### config.mk
export PLATFORM = asap7
export DESIGN_NAME = pipeline_halt_monitor
export DESIGN_NICKNAME = d
export VERILOG_FILES = /design/src/rtl/pipeline_monitor_pkg.sv /design/src/rtl/trace_fifo.sv /design/src/rtl/pipeline_halt_monitor.sv
export SDC_FILE = /design/constraint.sdc
export NUM_CORES = 1
export LEC_CHECK = 0
export BUFFER_PORTS_ARGS = -buffer_cell BUFx2_ASAP7_75t_R
export CAP_MARGIN = 20
export CELL_PAD_IN_SITES_DETAIL_PLACEMENT = 1
export CELL_PAD_IN_SITES_GLOBAL_PLACEMENT = 1
export CORE_MARGIN = 1
export CORE_UTILIZATION = 28
export CORNER = BC
export DETAILED_ROUTE_END_ITERATION = 8
export PLACE_DENSITY_LB_ADDON = 0.1
export SKIP_CTS_REPAIR_TIMING = 1
export SLEW_MARGIN = 20
export SYNTH_ARGS = -nofsm -noshare
export SYNTH_HDL_FRONTEND = slang
export SYNTH_SLANG_ARGS = --single-unit
### constraint.sdc
# times in ps, capacitances in fF
create_clock -name clk -period 260 [get_ports clk]
set_input_delay 26 -clock clk [delete_from_list [all_inputs] [get_ports clk]]
set_output_delay 26 -clock clk [all_outputs]
set_load 5 [all_outputs]
### src/rtl/pipeline_monitor_pkg.sv
// Shared types and constants for the pipeline halt monitor.
// The monitor state encoding is visible on state_o, so its values are fixed here.
package pipeline_monitor_pkg;

    typedef enum logic [1:0] {
        ST_IDLE   = 2'd0,
        ST_RUN    = 2'd1,
        ST_DRAIN  = 2'd2,
        ST_HALTED = 2'd3
    } monitor_state_t;

    localparam logic [31:0] DEFAULT_HALT_INSTR = 32'h0000_0001;

endpackage

### src/rtl/trace_fifo.sv
// Show-ahead trace FIFO for retired instructions, with a sticky overflow flag.
// A push into a full FIFO only succeeds when a pop happens in the same cycle.
module trace_fifo #(
    parameter int XLEN        = 32,
    parameter int TRACE_DEPTH = 16
) (
    input  logic                           clk,
    input  logic                           reset,
    input  logic                           clear_i,
    input  logic                           push_i,
    input  logic [XLEN-1:0]                push_data_i,
    input  logic                           pop_i,
    output logic [XLEN-1:0]                head_o,
    output logic                           empty_o,
    output logic [$clog2(TRACE_DEPTH):0]   count_o,
    output logic                           overflow_o
);

    localparam int PTR_W = $clog2(TRACE_DEPTH);
    localparam int CNT_W = PTR_W + 1;

    logic [XLEN-1:0]  mem [TRACE_DEPTH];
    logic [PTR_W-1:0] wr_ptr;
    logic [PTR_W-1:0] rd_ptr;
    logic [CNT_W-1:0] count_q;
    logic             overflow_q;
    logic             full;
    logic             do_pop;
    logic             do_push;
    logic             drop;

    assign full    = (count_q == CNT_W'(TRACE_DEPTH));
    assign empty_o = (count_q == '0);
    assign do_pop  = pop_i && !empty_o;
    assign do_push = push_i && (!full || do_pop);
    assign drop    = push_i && full && !do_pop;

    always_ff @(posedge clk) begin
        if (do_push && !clear_i) begin
            mem[wr_ptr] <= push_data_i;
        end
    end

    // Pointers wrap naturally because the depth is a power of two.
    always_ff @(posedge clk or posedge reset) begin
        if (reset) begin
            wr_ptr     <= '0;
            rd_ptr     <= '0;
            count_q    <= '0;
            overflow_q <= 1'b0;
        end else if (clear_i) begin
            wr_ptr     <= '0;
            rd_ptr     <= '0;
            count_q    <= '0;
            overflow_q <= 1'b0;
        end else begin
            if (do_push) begin
                wr_ptr <= wr_ptr + PTR_W'(1);
            end
            if (do_pop) begin
                rd_ptr <= rd_ptr + PTR_W'(1);
            end
            case ({do_push, do_pop})
                2'b10:   count_q <= count_q + CNT_W'(1);
                2'b01:   count_q <= count_q - CNT_W'(1);
                default: count_q <= count_q;
            endcase
            if (drop) begin
                overflow_q <= 1'b1;
            end
        end
    end

    assign head_o     = mem[rd_ptr];
    assign count_o    = count_q;
    assign overflow_o = overflow_q;

endmodule

### src/rtl/pipeline_halt_monitor.sv
// Watches one pipeline stage for a halt sentinel, drains for a fixed number of
// cycles, then reports halted; counts cycles/retires and traces retired instructions.
module pipeline_halt_monitor
    import pipeline_monitor_pkg::*;
#(
    parameter int              NUM_STAGES   = 5,
    parameter int              XLEN         = 32,
    parameter logic [XLEN-1:0] HALT_INSTR   = XLEN'(DEFAULT_HALT_INSTR),
    parameter int              DRAIN_CYCLES = 10,
    parameter int              TRACE_DEPTH  = 16
) (
    input  logic                            clk,
    input  logic                            reset,
    input  logic [NUM_STAGES*XLEN-1:0]      instr_i,
    input  logic [NUM_STAGES-1:0]           stage_valid_i,
    input  logic [$clog2(NUM_STAGES)-1:0]   halt_sel_i,
    input  logic                            enable_i,
    input  logic                            clear_i,
    input  logic                            trace_rd_i,
    output logic [XLEN-1:0]                 trace_data_o,
    output logic                            trace_empty_o,
    output logic [$clog2(TRACE_DEPTH):0]    trace_count_o,
    output logic [31:0]                     cycle_count_o,
    output logic [31:0]                     retired_count_o,
    output logic                            halted_o,
    output logic                            overflow_o,
    output logic [1:0]                      state_o
);

    localparam int SEL_W   = $clog2(NUM_STAGES);
    localparam int DRAIN_W = (DRAIN_CYCLES > 0) ? $clog2(DRAIN_CYCLES + 1) : 1;

    monitor_state_t     state_q;
    monitor_state_t     state_d;
    logic [DRAIN_W-1:0] drain_q;
    logic [XLEN-1:0]    watched_instr;
    logic               watched_valid;
    logic               halt_hit;
    logic               active;
    logic               retire;
    logic [31:0]        cycle_q;
    logic [31:0]        retired_q;

    // Select values beyond the last stage match nothing.
    always_comb begin
        watched_instr = '0;
        watched_valid = 1'b0;
        for (int k = 0; k < NUM_STAGES; k++) begin
            if (halt_sel_i == SEL_W'(k)) begin
                watched_instr = instr_i[k*XLEN +: XLEN];
                watched_valid = stage_valid_i[k];
            end
        end
    end

    assign halt_hit = watched_valid && (watched_instr == HALT_INSTR);
    assign active   = (state_q == ST_RUN) || (state_q == ST_DRAIN);
    assign retire   = active && stage_valid_i[NUM_STAGES-1] && !clear_i;

    always_ff @(posedge clk or posedge reset) begin
        if (reset) begin
            state_q <= ST_IDLE;
        end else begin
            state_q <= state_d;
        end
    end

    always_comb begin
        state_d = state_q;
        if (clear_i) begin
            state_d = ST_IDLE;
        end else begin
            case (state_q)
                ST_IDLE: begin
                    if (enable_i) begin
                        state_d = ST_RUN;
                    end
                end
                ST_RUN: begin
                    if (halt_hit) begin
                        state_d = (DRAIN_CYCLES == 0) ? ST_HALTED : ST_DRAIN;
                    end
                end
                ST_DRAIN: begin
                    if (drain_q <= DRAIN_W'(1)) begin
                        state_d = ST_HALTED;
                    end
                end
                ST_HALTED: state_d = ST_HALTED;
                default:   state_d = ST_IDLE;
            endcase
        end
    end

    // The drain counter holds the number of DRAIN cycles still to go.
    always_ff @(posedge clk or posedge reset) begin
        if (reset) begin
            drain_q <= '0;
        end else if (clear_i) begin
            drain_q <= '0;
        end else if (state_q == ST_RUN && halt_hit) begin
            drain_q <= DRAIN_W'(DRAIN_CYCLES);
        end else if (state_q == ST_DRAIN && drain_q != '0) begin
            drain_q <= drain_q - DRAIN_W'(1);
        end
    end

    always_ff @(posedge clk or posedge reset) begin
        if (reset) begin
            cycle_q   <= '0;
            retired_q <= '0;
        end else if (clear_i) begin
            cycle_q   <= '0;
            retired_q <= '0;
        end else begin
            if (active && cycle_q != 32'hFFFF_FFFF) begin
                cycle_q <= cycle_q + 32'd1;
            end
            if (retire && retired_q != 32'hFFFF_FFFF) begin
                retired_q <= retired_q + 32'd1;
            end
        end
    end

    trace_fifo #(
        .XLEN        (XLEN),
        .TRACE_DEPTH (TRACE_DEPTH)
    ) u_trace_fifo (
        .clk         (clk),
        .reset       (reset),
        .clear_i     (clear_i),
        .push_i      (retire),
        .push_data_i (instr_i[(NUM_STAGES-1)*XLEN +: XLEN]),
        .pop_i       (trace_rd_i),
        .head_o      (trace_data_o),
        .empty_o     (trace_empty_o),
        .count_o     (trace_count_o),
        .overflow_o  (overflow_o)
    );

    assign cycle_count_o   = cycle_q;
    assign retired_count_o = retired_q;
    assign halted_o        = (state_q == ST_HALTED);
    assign state_o         = state_q;

endmodule
# ---- Word level (Yosys, flattened, before mapping)
# Memory sizes are Yosys's and may differ from the RTL's.
# Index checks and enable logic that the tools add are counted.
dict set report op_classes {
  add_sub_neg 7
  n_lt_le_gt_ge 1
  eq_ne 16
  mux 32
  reduce_logical 30
}
# operator n
set op_table {}
lappend op_table {{$mux W32} 9}
lappend op_table {{$add A32 B1 Y32 const B} 2}
lappend op_table {{$ne A32 B32 Y1 const B} 2}
lappend op_table {{$eq A32 B1 Y1 const B} 1}
lappend op_table {{$mux W4} 7}
lappend op_table {{$logic_and A1 B1 Y1} 12}
lappend op_table {{$pmux W5 S2} 1}
lappend op_table {{$reduce_bool A2 Y1} 5}
lappend op_table {{$mux W1} 9}
lappend op_table {{$add A4 B1 Y4 const B} 2}
lappend op_table {{$mux W2} 4}
lappend op_table {{$pmux W2 S4} 1}
lappend op_table {{$eq A2 B2 Y1 const B} 3}
lappend op_table {{$eq A3 B2 Y1 const B} 2}
lappend op_table {{$ne A3 B3 Y1 const B} 2}
lappend op_table {{$reduce_bool A3 Y1} 2}
lappend op_table {{$add A5 B1 Y5 const B} 1}
lappend op_table {{$eq A5 B5 Y1 const B} 1}
lappend op_table {{$logic_not A5 Y1} 1}
lappend op_table {{$mux W5} 1}
lappend op_table {{$sub A5 B1 Y5 const B} 1}
lappend op_table {{$eq A2 B1 Y1 const B} 2}
lappend op_table {{$le A4 B1 Y1 const B} 1}
lappend op_table {{$logic_not A1 Y1} 4}
lappend op_table {{other kinds (9)} 10}
dict set report word_totals {
  reg_bits 84
  mem_bits_rw 512
  in_bits 173
  output_inout_bits 106
  wordCells 95
  mem_count 1
}
# memory words word_bits read_ports rd_clocked_by_memory_dff wr line
set memory_table {}
lappend memory_table {u_trace_fifo.mem 16 32 1 0 1 trace_fifo.sv:22} ;# logic [XLEN-1:0] mem [TRACE_DEPTH];

# ---- Logic depth before layout (Yosys ltp)
# Gate-level depths: netlist (run 1).
dict set report depth {
  ltp_word 11
  mapped_depth 11
  ltp_nobuf 9
}

# ---- Hierarchy
# A second synthesis (run 1) with hierarchy kept.
dict set report hier_totals {
  cells_unflattened 3363
  hier_area_um2 427.267
}
# mod instances cells_per_inst area_per_inst_um2
set modules_own_cells {}
lappend modules_own_cells {trace_fifo 1 2881 362.371}
lappend modules_own_cells {pipeline_halt_monitor 1 482 64.896}

# ---- Least setup slack after synthesis (run 1)
# Ideal clock, no wire load.
dict set report synth_path {
  path_type {reg2reg}
  start {reg retired_q[2], in the netlist retired_count_o[2]}
  end {reg retired_q[29], in the netlist retired_count_o[29]}
  setup_time_ps 14.8
  arrival_ps 270.6
  t_required_ps 245.2
  slack_ps -25.4
  path_stages_with_launch 8
  n_path_buf 0
  cell_sequence {DFFASRHQNx1 > OR5x1 > OR4x2 > OR3x1 > OR4x1 > OR4x1 > OAI21x1 > OA211x2}
}
dict set report synth_via {
  elab_chain_len 3
  word_cells_on_any_way 6
}
# item line
set synth_lines {}
lappend synth_lines {{start, declared} pipeline_halt_monitor.sv:42} ;# logic [31:0] retired_q;
lappend synth_lines {{start signal, assigned} pipeline_halt_monitor.sv:120} ;# retired_q <= retired_q + 32'd1;
lappend synth_lines {{$add A32 B1 Y32 or $ne A32 B32 Y1 (tied branches)} {pipeline_halt_monitor.sv:120, pipeline_halt_monitor.sv:119}}
lappend synth_lines {{$mux W32 or $logic_and A1 B1 Y1 (tied branches)} pipeline_halt_monitor.sv:119} ;# if (retire && retired_q != 32'hFFFF_FFFF) begin
lappend synth_lines {{$mux W32 or $reduce_bool A2 Y1 (tied branches)} n/a}
# Several ways; a longest one is shown, not always the timed one. The select of a mux whose other input is x is not followed.
# A chain may end at the register's enable or synchronous reset.

# ---- Worst setup path after layout (run 1)
dict set report layout_path {
  start {reg u_trace_fifo.rd_ptr[0]}
  end {out trace_data_o[16]}
}
dict set report layout_via {
  elab_chain_len 1
}
# item line
set layout_lines {}
lappend layout_lines {{start, declared} trace_fifo.sv:24} ;# logic [PTR_W-1:0] rd_ptr;
lappend layout_lines {{start signal, assigned} trace_fifo.sv:61} ;# rd_ptr <= rd_ptr + PTR_W'(1);
lappend layout_lines {{$mem_v2 Z16 W32} n/a}
lappend layout_lines {{end, declared} pipeline_halt_monitor.sv:20} ;# output logic [XLEN-1:0] trace_data_o,
# Every way passes these cells.

==> results of run 1 <==
==> registers in the layout, indices dropped and copies added, names as in the netlist <==
register                 flops
u_trace_fifo.overflow_o      1
u_trace_fifo.wr_ptr          4
u_trace_fifo.rd_ptr          4
u_trace_fifo.count_o         5
drain_q                      4
state_o                      2
u_trace_fifo.mem           512
cycle_count_o               32
retired_count_o             32
==> power by group <==
group	total, mW	internal (mW)	switching, mW
Clock	2.82	1.51	1.31
Sequential	3.67	3.54	0.134
Combinational	3.62	1.84	1.79
Total	10.1	6.88	3.24
==> metal layers <==
layer | track usage | vias up | part of all wire
M1 | - | 12000 | -
M4 | 0.0149 | 261 | 0.044
M7 | 0 | - | 0
M3 | 0.179 | 1074 | 0.48
M6 | 0 | 0 | 0
M5 | 0.0172 | 0 | 0.027
M2 | 0.210 | 18000 | 0.45
==> cell type report <==
class | count | area, um2 | share of cell area
clock buffers | 56 | 14.1 | 0.0286
tie cells | 84 | 3.67 | 0.00749
multi-input cells | 2148 | 204 | 0.416
repair buffers | 635 | 62.2 | 0.127
well taps | 356 | 10.4 | 0.0212
flip-flops and latches | 596 | 181 | 0.369
clock inverters | 8 | 0.612 | 0.00125
inverters | 324 | 14.3 | 0.0291
==> worst register-to-register path, stage delays in order, from the launching register on <==
cell and delay [ps]:
DFFASRHQNx1 44, OR5x1 43, OR5x1 39, OR5x1 40, OAI21x1 18, BUFx6f 20
OR4x1 23, XNOR2x1 17, AND2x2 16
==> cell usage after synthesis (2+ instances only) <==
library cell and number:
OA211x2 232, OR4x1 44, OA21x2 114, XNOR2x1 2
OR2x2 46, DFFASRHQNx1 84, AOI21x1 8, BUFx3 54
AND2x2 22, AND4x1 12, AND3x1 79, XNOR2x2 19
OAI21x1 72, NAND2x1 304, FAx1 2, BUFx4f 2
DFFHQNx1 512, NOR2x1 468, INVx1 324, AO21x1 576
OR5x1 31, AO32x1 4, OR3x1 104, BUFx2 216
==> path summary, 6_finish.rpt <==
| kind | start | slack (ps) | to | cells past startpoint |
|---|---|---|---|---|
| worst max-delay path | u_trace_fifo.rd_ptr[0] | -73 | trace_data_o[16] | 9 |
| worst min-delay path | instr_i[140] | 6 | u_trace_fifo.mem[7][12] | 3 |
| worst max register to register | retired_count_o[14] | -14 | retired_count_o[28] | 8 |
| worst min register to register | retired_count_o[23] | 45 | retired_count_o[23] | 1 |
| max in group asynchronous | reset | 204 | drain_q[2] | 6 |
| min in group asynchronous | reset | 9 | retired_count_o[25] | 6 |
==> kinds of logic (layout without fill, tap and decap cells) <==
kind of cell | count (synthesis) | after routing
simple gates | 1113 | 1115
flops | 596 | 596
fa+ha+maj | 2 | 2
compound gates | 1008 | 1009
other cells | 1 | 84
xor+xnor | 22 | 22
buf+inv | 596 | 1023
==> cells in the final DEF (no fill, tap or decap), drive strengths merged, types with 72 or more instances in the layout <==
master,count
DFFASRHQN,84
OAI21,72
OA211,232
TIEHI,84
AO21,576
NOR2,468
NAND2,304
BUF,691
INV,332
DFFHQN,512
OR3,105
OA21,115
AND3,79
==> flow_metrics.env, run 1 <==
export IMPL_worst_setup_path_type="register to output port"
export IMPL_synth_xor_xnor_area_share=0.00850
export IMPL_cts_tree="built"
export IMPL_critical_path_required_ps=234
export IMPL_finalCoreUtilization=0.332
export IMPL_first_global_vias=29400
export IMPL_synth_top_area_cell="DFFHQNx1"
export IMPL_die_h_um=40.7
export IMPL_placed_cell_area_um2=461
export IMPL_category_of_cells_accounting_for_the_largest_share_of_critical_path_delay="buffers and inverters"
export IMPL_fin_crit_ps=333
export IMPL_p_per_area_nw_per_um2=20600
export IMPL_worst_clk_skew_ps=7.68
export IMPL_antenna_violating_nets_remaining=0
export IMPL_syn_area_per_cell_um2=0.125
export IMPL_largest_family_of_logic_cells_by_synthesized_area="compound AO/OA/AOI/OAI gates"
export IMPL_cts_sink_count=596
export IMPL_maxCapViolations=0
export IMPL_dp_hpwl_um=8460
export IMPL_run_status="finished with violations"
export IMPL_synthesis_area_um2=418
export IMPL_detailedRoute_firstPassIterationCount=4
export IMPL_grt_setup_unrepaired="true"
export IMPL_layout_nets=4000
export IMPL_grt_max_degree=60
export IMPL_critical_path_cell_by_cell="BUFx6f, BUFx6f, BUFx12f, NAND2x1, OA211x2, OR3x1, AND3x1, AO21x1, BUFx3"
export IMPL_track_usage=0.0869
export IMPL_first_iter_violations=594
export IMPL_critical_path_max_stage_delay_ps=45
export IMPL_num_rows=142
export IMPL_yosys_area_share_simple=0.237
export IMPL_die_width_um=40.7
export IMPL_m4RoutedLength_um=557
export IMPL_hold_class="primary input to register"
export IMPL_max_clock_path_buffers=3
export IMPL_period_share=1.28
export IMPL_cts_buffers=36
export IMPL_ys_types=31
export IMPL_setup_viol=60
export IMPL_num_io_pins=279
export IMPL_m2_length_um=5660
export IMPL_clk_root_buffer_cell="BUFx8"
export IMPL_route_m3_wl_um=6120
export IMPL_yosys_warnings=1
export IMPL_instances_no_fill=4207
export IMPL_syn_instance_count=3338
export IMPL_irDropWorstVdd_v=0.00652
export IMPL_netlist_top_cells_area="DFFHQNx1, AO21x1, NOR2x1"
export IMPL_worst_slack_ps=-73.3
export IMPL_total_power_mw=10.1
export IMPL_failing_checks="setup timing"
export IMPL_wl_per_cell_um=3.02
export IMPL_synthAdderAreaFrac=0.000976
export IMPL_fillCellCount=8225
export IMPL_clkLatencyLatePin_ps=75
export IMPL_hold_worst_slack_ps=5.55
export IMPL_grt_overflow_total=0
export IMPL_grt_first_pass_wirelength_um=17800
export IMPL_start_kind="register"
export IMPL_max_slew_margin_rel=0.570
export IMPL_num_vias=31300
export IMPL_final_hold_violation_count=0
export IMPL_max_slew_worst_pin_slew_ps=138
export IMPL_antenna_diode_count=0
export IMPL_portBuffers=278
export IMPL_fmax_mhz=3000
export IMPL_via_per_inst=7.45
export IMPL_timing_critical_path_buf_inv=4
export IMPL_path_common_cell="BUFx6f"
export IMPL_route_detailed_drc=0
export IMPL_proportion_of_synthesized_chip_area_in_sequential_cells=0.433
export IMPL_routed_wl_um=12700
export IMPL_area_growth_synth_to_final_pct=17.3
export IMPL_dominantRegCellSynth="DFFHQNx1"
export IMPL_critical_path_endpoint_type="output port"
export IMPL_crit_path_top_delay_cell="DFFASRHQNx1"
export IMPL_design_area_um2=491
export IMPL_h_tree_level_count=2
export IMPL_final_max_slew_violation_count=0
export IMPL_dieArea_um2=1650
export IMPL_worst_path_max_fanout=29
export IMPL_gpl_final_weighted_congestion=0.545
export IMPL_async_reset_ff_frac=0.141
export IMPL_cts_clk_slew_worst_paths_ps=13
export IMPL_synth_compound_area_frac=0.237
export IMPL_cellLeakagePower_nw=342
export IMPL_synth_seq_cells=596
export IMPL_drive_gt1_frac=0.306
export IMPL_pre_cts_setup_slack_ps=-7.11
export IMPL_critical_path_arrival_ps=307
export IMPL_synth_top_cell_area_share=0.357
export IMPL_initial_core_util=0.283
export IMPL_fin_tns_setup_ps=-2216
export IMPL_place_detailed_instances=4045
export IMPL_fp_coreArea_um2=1480
No activity file was read; power rests on OpenSTA's default activity.
==> run 2, diff against run 1 <==
--- a/config.mk
+++ b/config.mk
@@ -12,5 +12,6 @@
 export CORE_MARGIN = 1
-export CORE_UTILIZATION = 28
+export CORE_UTILIZATION = 43
 export CORNER = BC
 export DETAILED_ROUTE_END_ITERATION = 8
+export HOLD_SLACK_MARGIN = 2.0
 export PLACE_DENSITY_LB_ADDON = 0.1
--- a/constraint.sdc
+++ b/constraint.sdc
@@ -4,2 +4,2 @@
 set_output_delay 26 -clock clk [all_outputs]
-set_load 5 [all_outputs]
+set_load 10 [all_outputs]
==> run 2 against run 1 <==
Compared with the run above:
- sequential cell count did not move
- highest routed layer unchanged
- the run still ends with setup timing unresolved
- non-clock buffer count fell by 18
- power rose by 6.0%
- hold slack got worse by 2.3 ps
- critical path depth did not move
==> flow_metrics.env, run 2 (synthesis results as in run 1) <==
export IMPL_start_kind="register"
export IMPL_critical_path_endpoint_type="output port"
export IMPL_track_usage=0.114
export IMPL_gpl_final_weighted_congestion=0.565
export IMPL_clkLatencyLatePin_ps=71
export IMPL_wl_per_cell_um=2.69
export IMPL_cts_clk_slew_worst_paths_ps=14
export IMPL_p_int_mw=7.19
export IMPL_num_io_pins=279
export IMPL_routed_wl_um=11100
export IMPL_num_rows=115
export IMPL_drive_gt1_frac=0.299
export IMPL_clockPowerShare=0.271
export IMPL_dieArea_um2=1100
export IMPL_share_seq_of_total_power=0.343
export IMPL_antenna_violating_nets_remaining=0
export IMPL_failing_checks="setup timing"
export IMPL_ff2ff_setup_slack_ps=-13
export IMPL_setup_worst_path_end="trace_data_o[15]"
export IMPL_timing_reg2reg_worst_path_depth=8
export IMPL_fin_crit_ps=327
export IMPL_portBuffers=278
export IMPL_power_share_switching=0.329
export IMPL_max_slew_worst_pin_slew_ps=161
export IMPL_cts_tree="built"
export IMPL_grt_max_degree=54
export IMPL_maxCapViolations=0
export IMPL_period_share=1.26
export IMPL_worst_clk_skew_ps=7.36
export IMPL_worst_setup_path_type="register to output port"
export IMPL_layout_nets=3979
export IMPL_critical_path_arrival_ps=301
export IMPL_worst_path_max_fanout=23
export IMPL_initial_core_util=0.433
export IMPL_mostFrequentLayoutCell="AO21x1"
export IMPL_max_slew_margin_rel=0.496
export IMPL_fp_coreArea_um2=967
export IMPL_route_detailed_drc=0
export IMPL_dp_hpwl_um=7610
export IMPL_cellLeakagePower_nw=342
export IMPL_cts_sink_count=596
export IMPL_h_tree_level_count=2
export IMPL_run_status="finished with violations"
export IMPL_clk_root_buffer_cell="BUFx8"
export IMPL_fmax_mhz=3050
export IMPL_regMostFlops="u_trace_fifo.mem"
export IMPL_comb_power_share=0.387
export IMPL_die_width_um=33.2
export IMPL_worst_setup_path_startpoint="u_trace_fifo.rd_ptr[0]"
export IMPL_critical_path_reg2reg_endpoint="retired_count_o[28]"
export IMPL_largest_register_ffs=512
export IMPL_grt_first_pass_wirelength_um=16200
export IMPL_first_iter_violations=601
export IMPL_detailedRoute_firstPassIterationCount=4
export IMPL_num_vias=31100
export IMPL_most_common_layout_cells="AO21x1, DFFHQNx1, NOR2x1, INVx1, NAND2x1"
export IMPL_fillCellCount=6494
export IMPL_irDropWorstVdd_v=0.00979
export IMPL_setup_viol=56
export IMPL_design_area_um2=489
export IMPL_finalCoreUtilization=0.506
export IMPL_final_hold_violation_count=0
export IMPL_grt_setup_unrepaired="true"
export IMPL_worst_reg2reg_startpoint="retired_count_o[18]"
export IMPL_grt_overflow_total=0
export IMPL_cts_buffers=34
export IMPL_die_h_um=33.2
export IMPL_first_global_vias=29200
export IMPL_net_load_switching_power_mw=3.53
export IMPL_area_growth_synth_to_final_pct=16.9
export IMPL_max_clock_path_buffers=3
export IMPL_critical_path_required_ps=234
export IMPL_antenna_diode_count=0
export IMPL_p_per_area_nw_per_um2=21900
export IMPL_worst_slack_ps=-67.4
export IMPL_hold_class="primary input to async pin"
export IMPL_via_per_inst=7.55
export IMPL_placed_cell_area_um2=458
export IMPL_final_max_slew_violation_count=0
==> run 2: changes by cell type in the layout (fill, tap and decap cells not counted), sizes merged <==
cell  change
AND2      -1
BUF      -21
INV       +1
OA21      -1
==> run 2: metal layers <==
metal | vias to the layer above | share of wire | global-route usage | wire length (um)
M5 | 0 | 0.014 | 0.0110 | 159
M7 | - | 0 | 0 | 0
M3 | 1341 | 0.49 | 0.238 | 5470
M2 | 17700 | 0.41 | 0.277 | 4560
M6 | 0 | 0 | 0 | 0
M1 | 11900 | - | - | -
M4 | 142 | 0.079 | 0.0270 | 879
==> run 2: cell type report <==
cell class                 instances  area [um2]  area share
multi-input combinational       2146         203       0.415
sequential                       596         181       0.370
timing repair buffer             617        63.0       0.129
clock buffer                      53        14.8      0.0302
inverter                         324        14.3      0.0292
tap                              288        8.40      0.0172
tie                               84        3.67     0.00751
clock inverter                     8       0.656     0.00134
timing repair inverter             1      0.0875    0.000179
==> run 2: how the worst min path moves through the flow <==
| stage | startpoint | to | slack [ps] | cells past startpoint |
|---|---|---|---|---|
| floorplan | instr_i[151] | u_trace_fifo.mem[13][23] | 30 | 1 |
| global placement | retired_count_o[23] | retired_count_o[23] | 43 | 1 |
| detailed placement | retired_count_o[23] | retired_count_o[23] | 43 | 1 |
| CTS | trace_rd_i | u_trace_fifo.overflow_o | -22 | 3 |
| global route | instr_i[129] | u_trace_fifo.mem[1][1] | 2 | 6 |
| finish | reset | retired_count_o[9] | 3 | 4 |
==> run 2: power groups by stage <==
stage / sequential (mW) / clock (mW) / combinational, mW
after floorplan: 3.78 / 0 / 2.87
after global placement: 3.79 / 0 / 3.58
after detailed placement: 3.80 / 0 / 3.60
after CTS: 3.69 / 2.93 / 3.61
after global routing: 3.68 / 3.02 / 4.29
final: 3.67 / 2.90 / 4.14
==> run 2: critical path, stage by stage, from the launching register on <==
cell         delay (ps)
DFFASRHQNx1          43
BUFx6f               19
BUFx12f              18
BUFx12f              22
NAND2x1               8
OA211x2              26
OR3x1                21
AND3x1               14
AO21x1               19
BUFx6f               17
==> run 2: stage by stage <==
step                std cells  setup TNS, ps  total power, mW  setup slack, ps  hold WS (ps)
floorplan                3421           -281             6.65            -20.4          29.6
global placement         3967           -173             7.37            -8.93          43.3
detailed placement       3967           -550             7.39            -10.3          43.3
CTS                      4028          -3525             10.2            -86.7         -22.0
global route             4117          -2618             11.0            -76.7          2.36
finish                   4117          -2140             10.7            -67.4          3.21
==> run 3, diff against run 2 <==
Settings changed: TNS_END_PERCENT set to 5.
==> run 3 against run 2 <==
Compared with the run above:
- the run still ends with setup timing unresolved
- worst setup slack improved by 2.0 ps
- fmax increased by 0.61%
- register-to-register slack got worse by 11 ps
- hold slack improved by 1.1 ps
- power increased by 2.1%
- via count increased by 1.0%
- non-clock buffer count increased by 14
- routed wire length increased by 2.2%
- global-route usage decreased by 0.10 points
- sequential cell count unchanged
- clock skew increased by 1.1 ps
- critical path type unchanged
- highest routed layer unchanged
==> flow_metrics.env, run 3 (synthesis results as in run 1) <==
export IMPL_run_status="finished with violations"
export IMPL_failing_checks="setup timing"
export IMPL_design_area_um2=491
export IMPL_hold_path_startpoint="instr_i[133]"
export IMPL_dp_hpwl_um=7560
export IMPL_die_width_um=33.2
export IMPL_place_detailed_instances=3955
export IMPL_instances_no_fill=4130
export IMPL_setup_viol=59
export IMPL_critical_path_max_stage_delay_ps=43
export IMPL_grt_first_pass_wirelength_um=16100
export IMPL_timing_critical_path_buf_inv=5
export IMPL_routed_wl_um=11300
export IMPL_largest_register_ffs=512
export IMPL_cts_clk_slew_worst_paths_ps=14
export IMPL_worst_setup_path_startpoint="u_trace_fifo.rd_ptr[1]"
export IMPL_net_load_switching_power_mw=3.61
export IMPL_placed_cell_area_um2=457
export IMPL_power_share_switching=0.330
export IMPL_hold_class="primary input to register"
export IMPL_grt_max_degree=54
export IMPL_setup_worst_path_end="trace_data_o[1]"
export IMPL_track_usage=0.113
export IMPL_clkLatencyLatePin_ps=72
export IMPL_num_io_pins=279
export IMPL_irDropWorstVdd_v=0.00890
export IMPL_clockPowerShare=0.268
export IMPL_regMostFlops="u_trace_fifo.mem"
export IMPL_fin_crit_ps=325
export IMPL_cts_buffers=34
export IMPL_first_iter_violations=669
export IMPL_grt_setup_unrepaired="true"
export IMPL_critical_path_arrival_ps=299
export IMPL_drive_gt1_frac=0.304
export IMPL_critical_path_required_ps=234
export IMPL_worst_reg2reg_startpoint="retired_count_o[4]"
export IMPL_total_power_mw=10.9
export IMPL_critical_path_endpoint_type="output port"
export IMPL_clk_root_buffer_cell="BUFx8"
export IMPL_maxCapViolations=0
export IMPL_max_slew_worst_pin_slew_ps=112
export IMPL_ff2ff_setup_slack_ps=-24
export IMPL_wl_per_cell_um=2.74
export IMPL_initial_core_util=0.433
export IMPL_cellLeakagePower_nw=342
export IMPL_first_global_vias=29200
export IMPL_area_growth_synth_to_final_pct=17.3
export IMPL_num_vias=31400
export IMPL_start_kind="register"
export IMPL_worst_slack_ps=-65.4
export IMPL_max_slew_margin_rel=0.651
export IMPL_logic_depth_of_the_worst_setup_path_including_buffers=9
export IMPL_mostFrequentLayoutCell="AO21x1"
export IMPL_share_seq_of_total_power=0.336
export IMPL_p_int_mw=7.33
export IMPL_pre_cts_setup_slack_ps=-18.6
export IMPL_antenna_diode_count=0
export IMPL_worst_setup_path_type="register to output port"
export IMPL_comb_power_share=0.396
export IMPL_route_detailed_drc=0
export IMPL_timing_reg2reg_worst_path_depth=8
export IMPL_die_h_um=33.2
export IMPL_dieArea_um2=1100
export IMPL_critical_path_cell_by_cell="BUFx3, BUFx6f, BUFx12f, BUFx12f, OA211x2, OR3x1, AND3x1, AO21x2, BUFx6f"
export IMPL_category_of_cells_accounting_for_the_largest_share_of_critical_path_delay="buffers and inverters"
export IMPL_h_tree_level_count=2
export IMPL_via_per_inst=7.61
export IMPL_fmax_mhz=3070
export IMPL_cts_tree="built"
export IMPL_worst_path_max_fanout=6
export IMPL_num_rows=115
export IMPL_most_common_layout_cells="AO21x1, DFFHQNx1, NOR2x1, INVx1, BUFx2"
export IMPL_final_hold_violation_count=0
export IMPL_max_clock_path_buffers=3
export IMPL_period_share=1.25
export IMPL_critical_path_reg2reg_endpoint="retired_count_o[13]"
export IMPL_grt_overflow_total=0
export IMPL_crit_path_top_delay_cell="DFFASRHQNx1"
export IMPL_cts_sink_count=596
export IMPL_antenna_violating_nets_remaining=0
export IMPL_fp_coreArea_um2=967
export IMPL_detailedRoute_firstPassIterationCount=4
export IMPL_worst_clk_skew_ps=8.44
export IMPL_fin_tns_setup_ps=-2139
export IMPL_gpl_final_weighted_congestion=0.576
export IMPL_layout_nets=3991
export IMPL_final_max_slew_violation_count=0
export IMPL_p_per_area_nw_per_um2=22300
export IMPL_portBuffers=278
-- run 3: changes by cell type in the layout (fill, tap and decap cells not counted), moves of 5 or more --
cell	delta
AO21x1	-6
AO21x2	+6
BUFx12f	-8
BUFx2	+15
BUFx3	-15
BUFx4f	+13
BUFx6f	+5
-- run 3: worst register-to-register path, stage delays in order, from the launching register on --
cell	delay, ps
DFFASRHQNx1	44
OR5x1	47
OR4x2	42
OR5x1	38
OAI21x1	22
BUFx3	26
OR3x1	17
XNOR2x2	21
AND2x2	14
-- run 3: how the worst min path moves through the flow --
stage | depth (start not counted) | slack, ps | endpoint
6_report | 4 | 4 | u_trace_fifo.mem[1][5]
5_1_grt | 4 | 3 | u_trace_fifo.mem[1][5]
4_1_cts | 2 | -37 | retired_count_o[9]
3_5_place_dp | 2 | 39 | retired_count_o[9]
3_3_place_gp | 2 | 38 | retired_count_o[9]
2_1_floorplan | 1 | 30 | u_trace_fifo.mem[12][1]
-- run 3: metrics by stage --
stage	hold slack [ps]	utilization
detailed placement	39.4	0.472
global route	2.50	0.507
finish	4.34	0.507
global placement	38.0	0.472
CTS	-37.3	0.489
floorplan	29.6	-
-- run 3: per-layer routing --
| metal | GRT usage | routed length, um | share of wire | vias to the layer above |
|---|---|---|---|---|
| M4 | 0.0321 | 955 | 0.084 | 162 |
| M3 | 0.238 | 5570 | 0.49 | 1523 |
| M2 | 0.269 | 4610 | 0.41 | 17800 |
| M6 | 0 | 0 | 0 | 0 |
| M1 | - | - | - | 12000 |
| M7 | 0 | 0 | 0 | - |
| M5 | 0.0104 | 168 | 0.015 | 0 |
-- run 3: cell type report --
| class | instances | area (um2) |
|---|---|---|
| well taps | 288 | 8.40 |
| inverters | 324 | 14.3 |
| fillers | 6501 | 477 |
| clock buffers | 54 | 15.0 |
| tie cells | 84 | 3.67 |
| repair buffers | 631 | 64.1 |
| flip-flops and latches | 596 | 181 |
| multi-input cells | 2145 | 203 |
| clock inverters | 8 | 0.904 |
-- run 3: power groups by stage --
stage / Sequential [mW] / Combinational [mW] / Clock [mW]
after floorplan: 3.78 / 2.87 / 0
after global placement: 3.79 / 3.56 / 0
after detailed placement: 3.79 / 3.59 / 0
after CTS: 3.68 / 3.59 / 2.96
after global routing: 3.68 / 4.47 / 3.05
final: 3.68 / 4.33 / 2.94
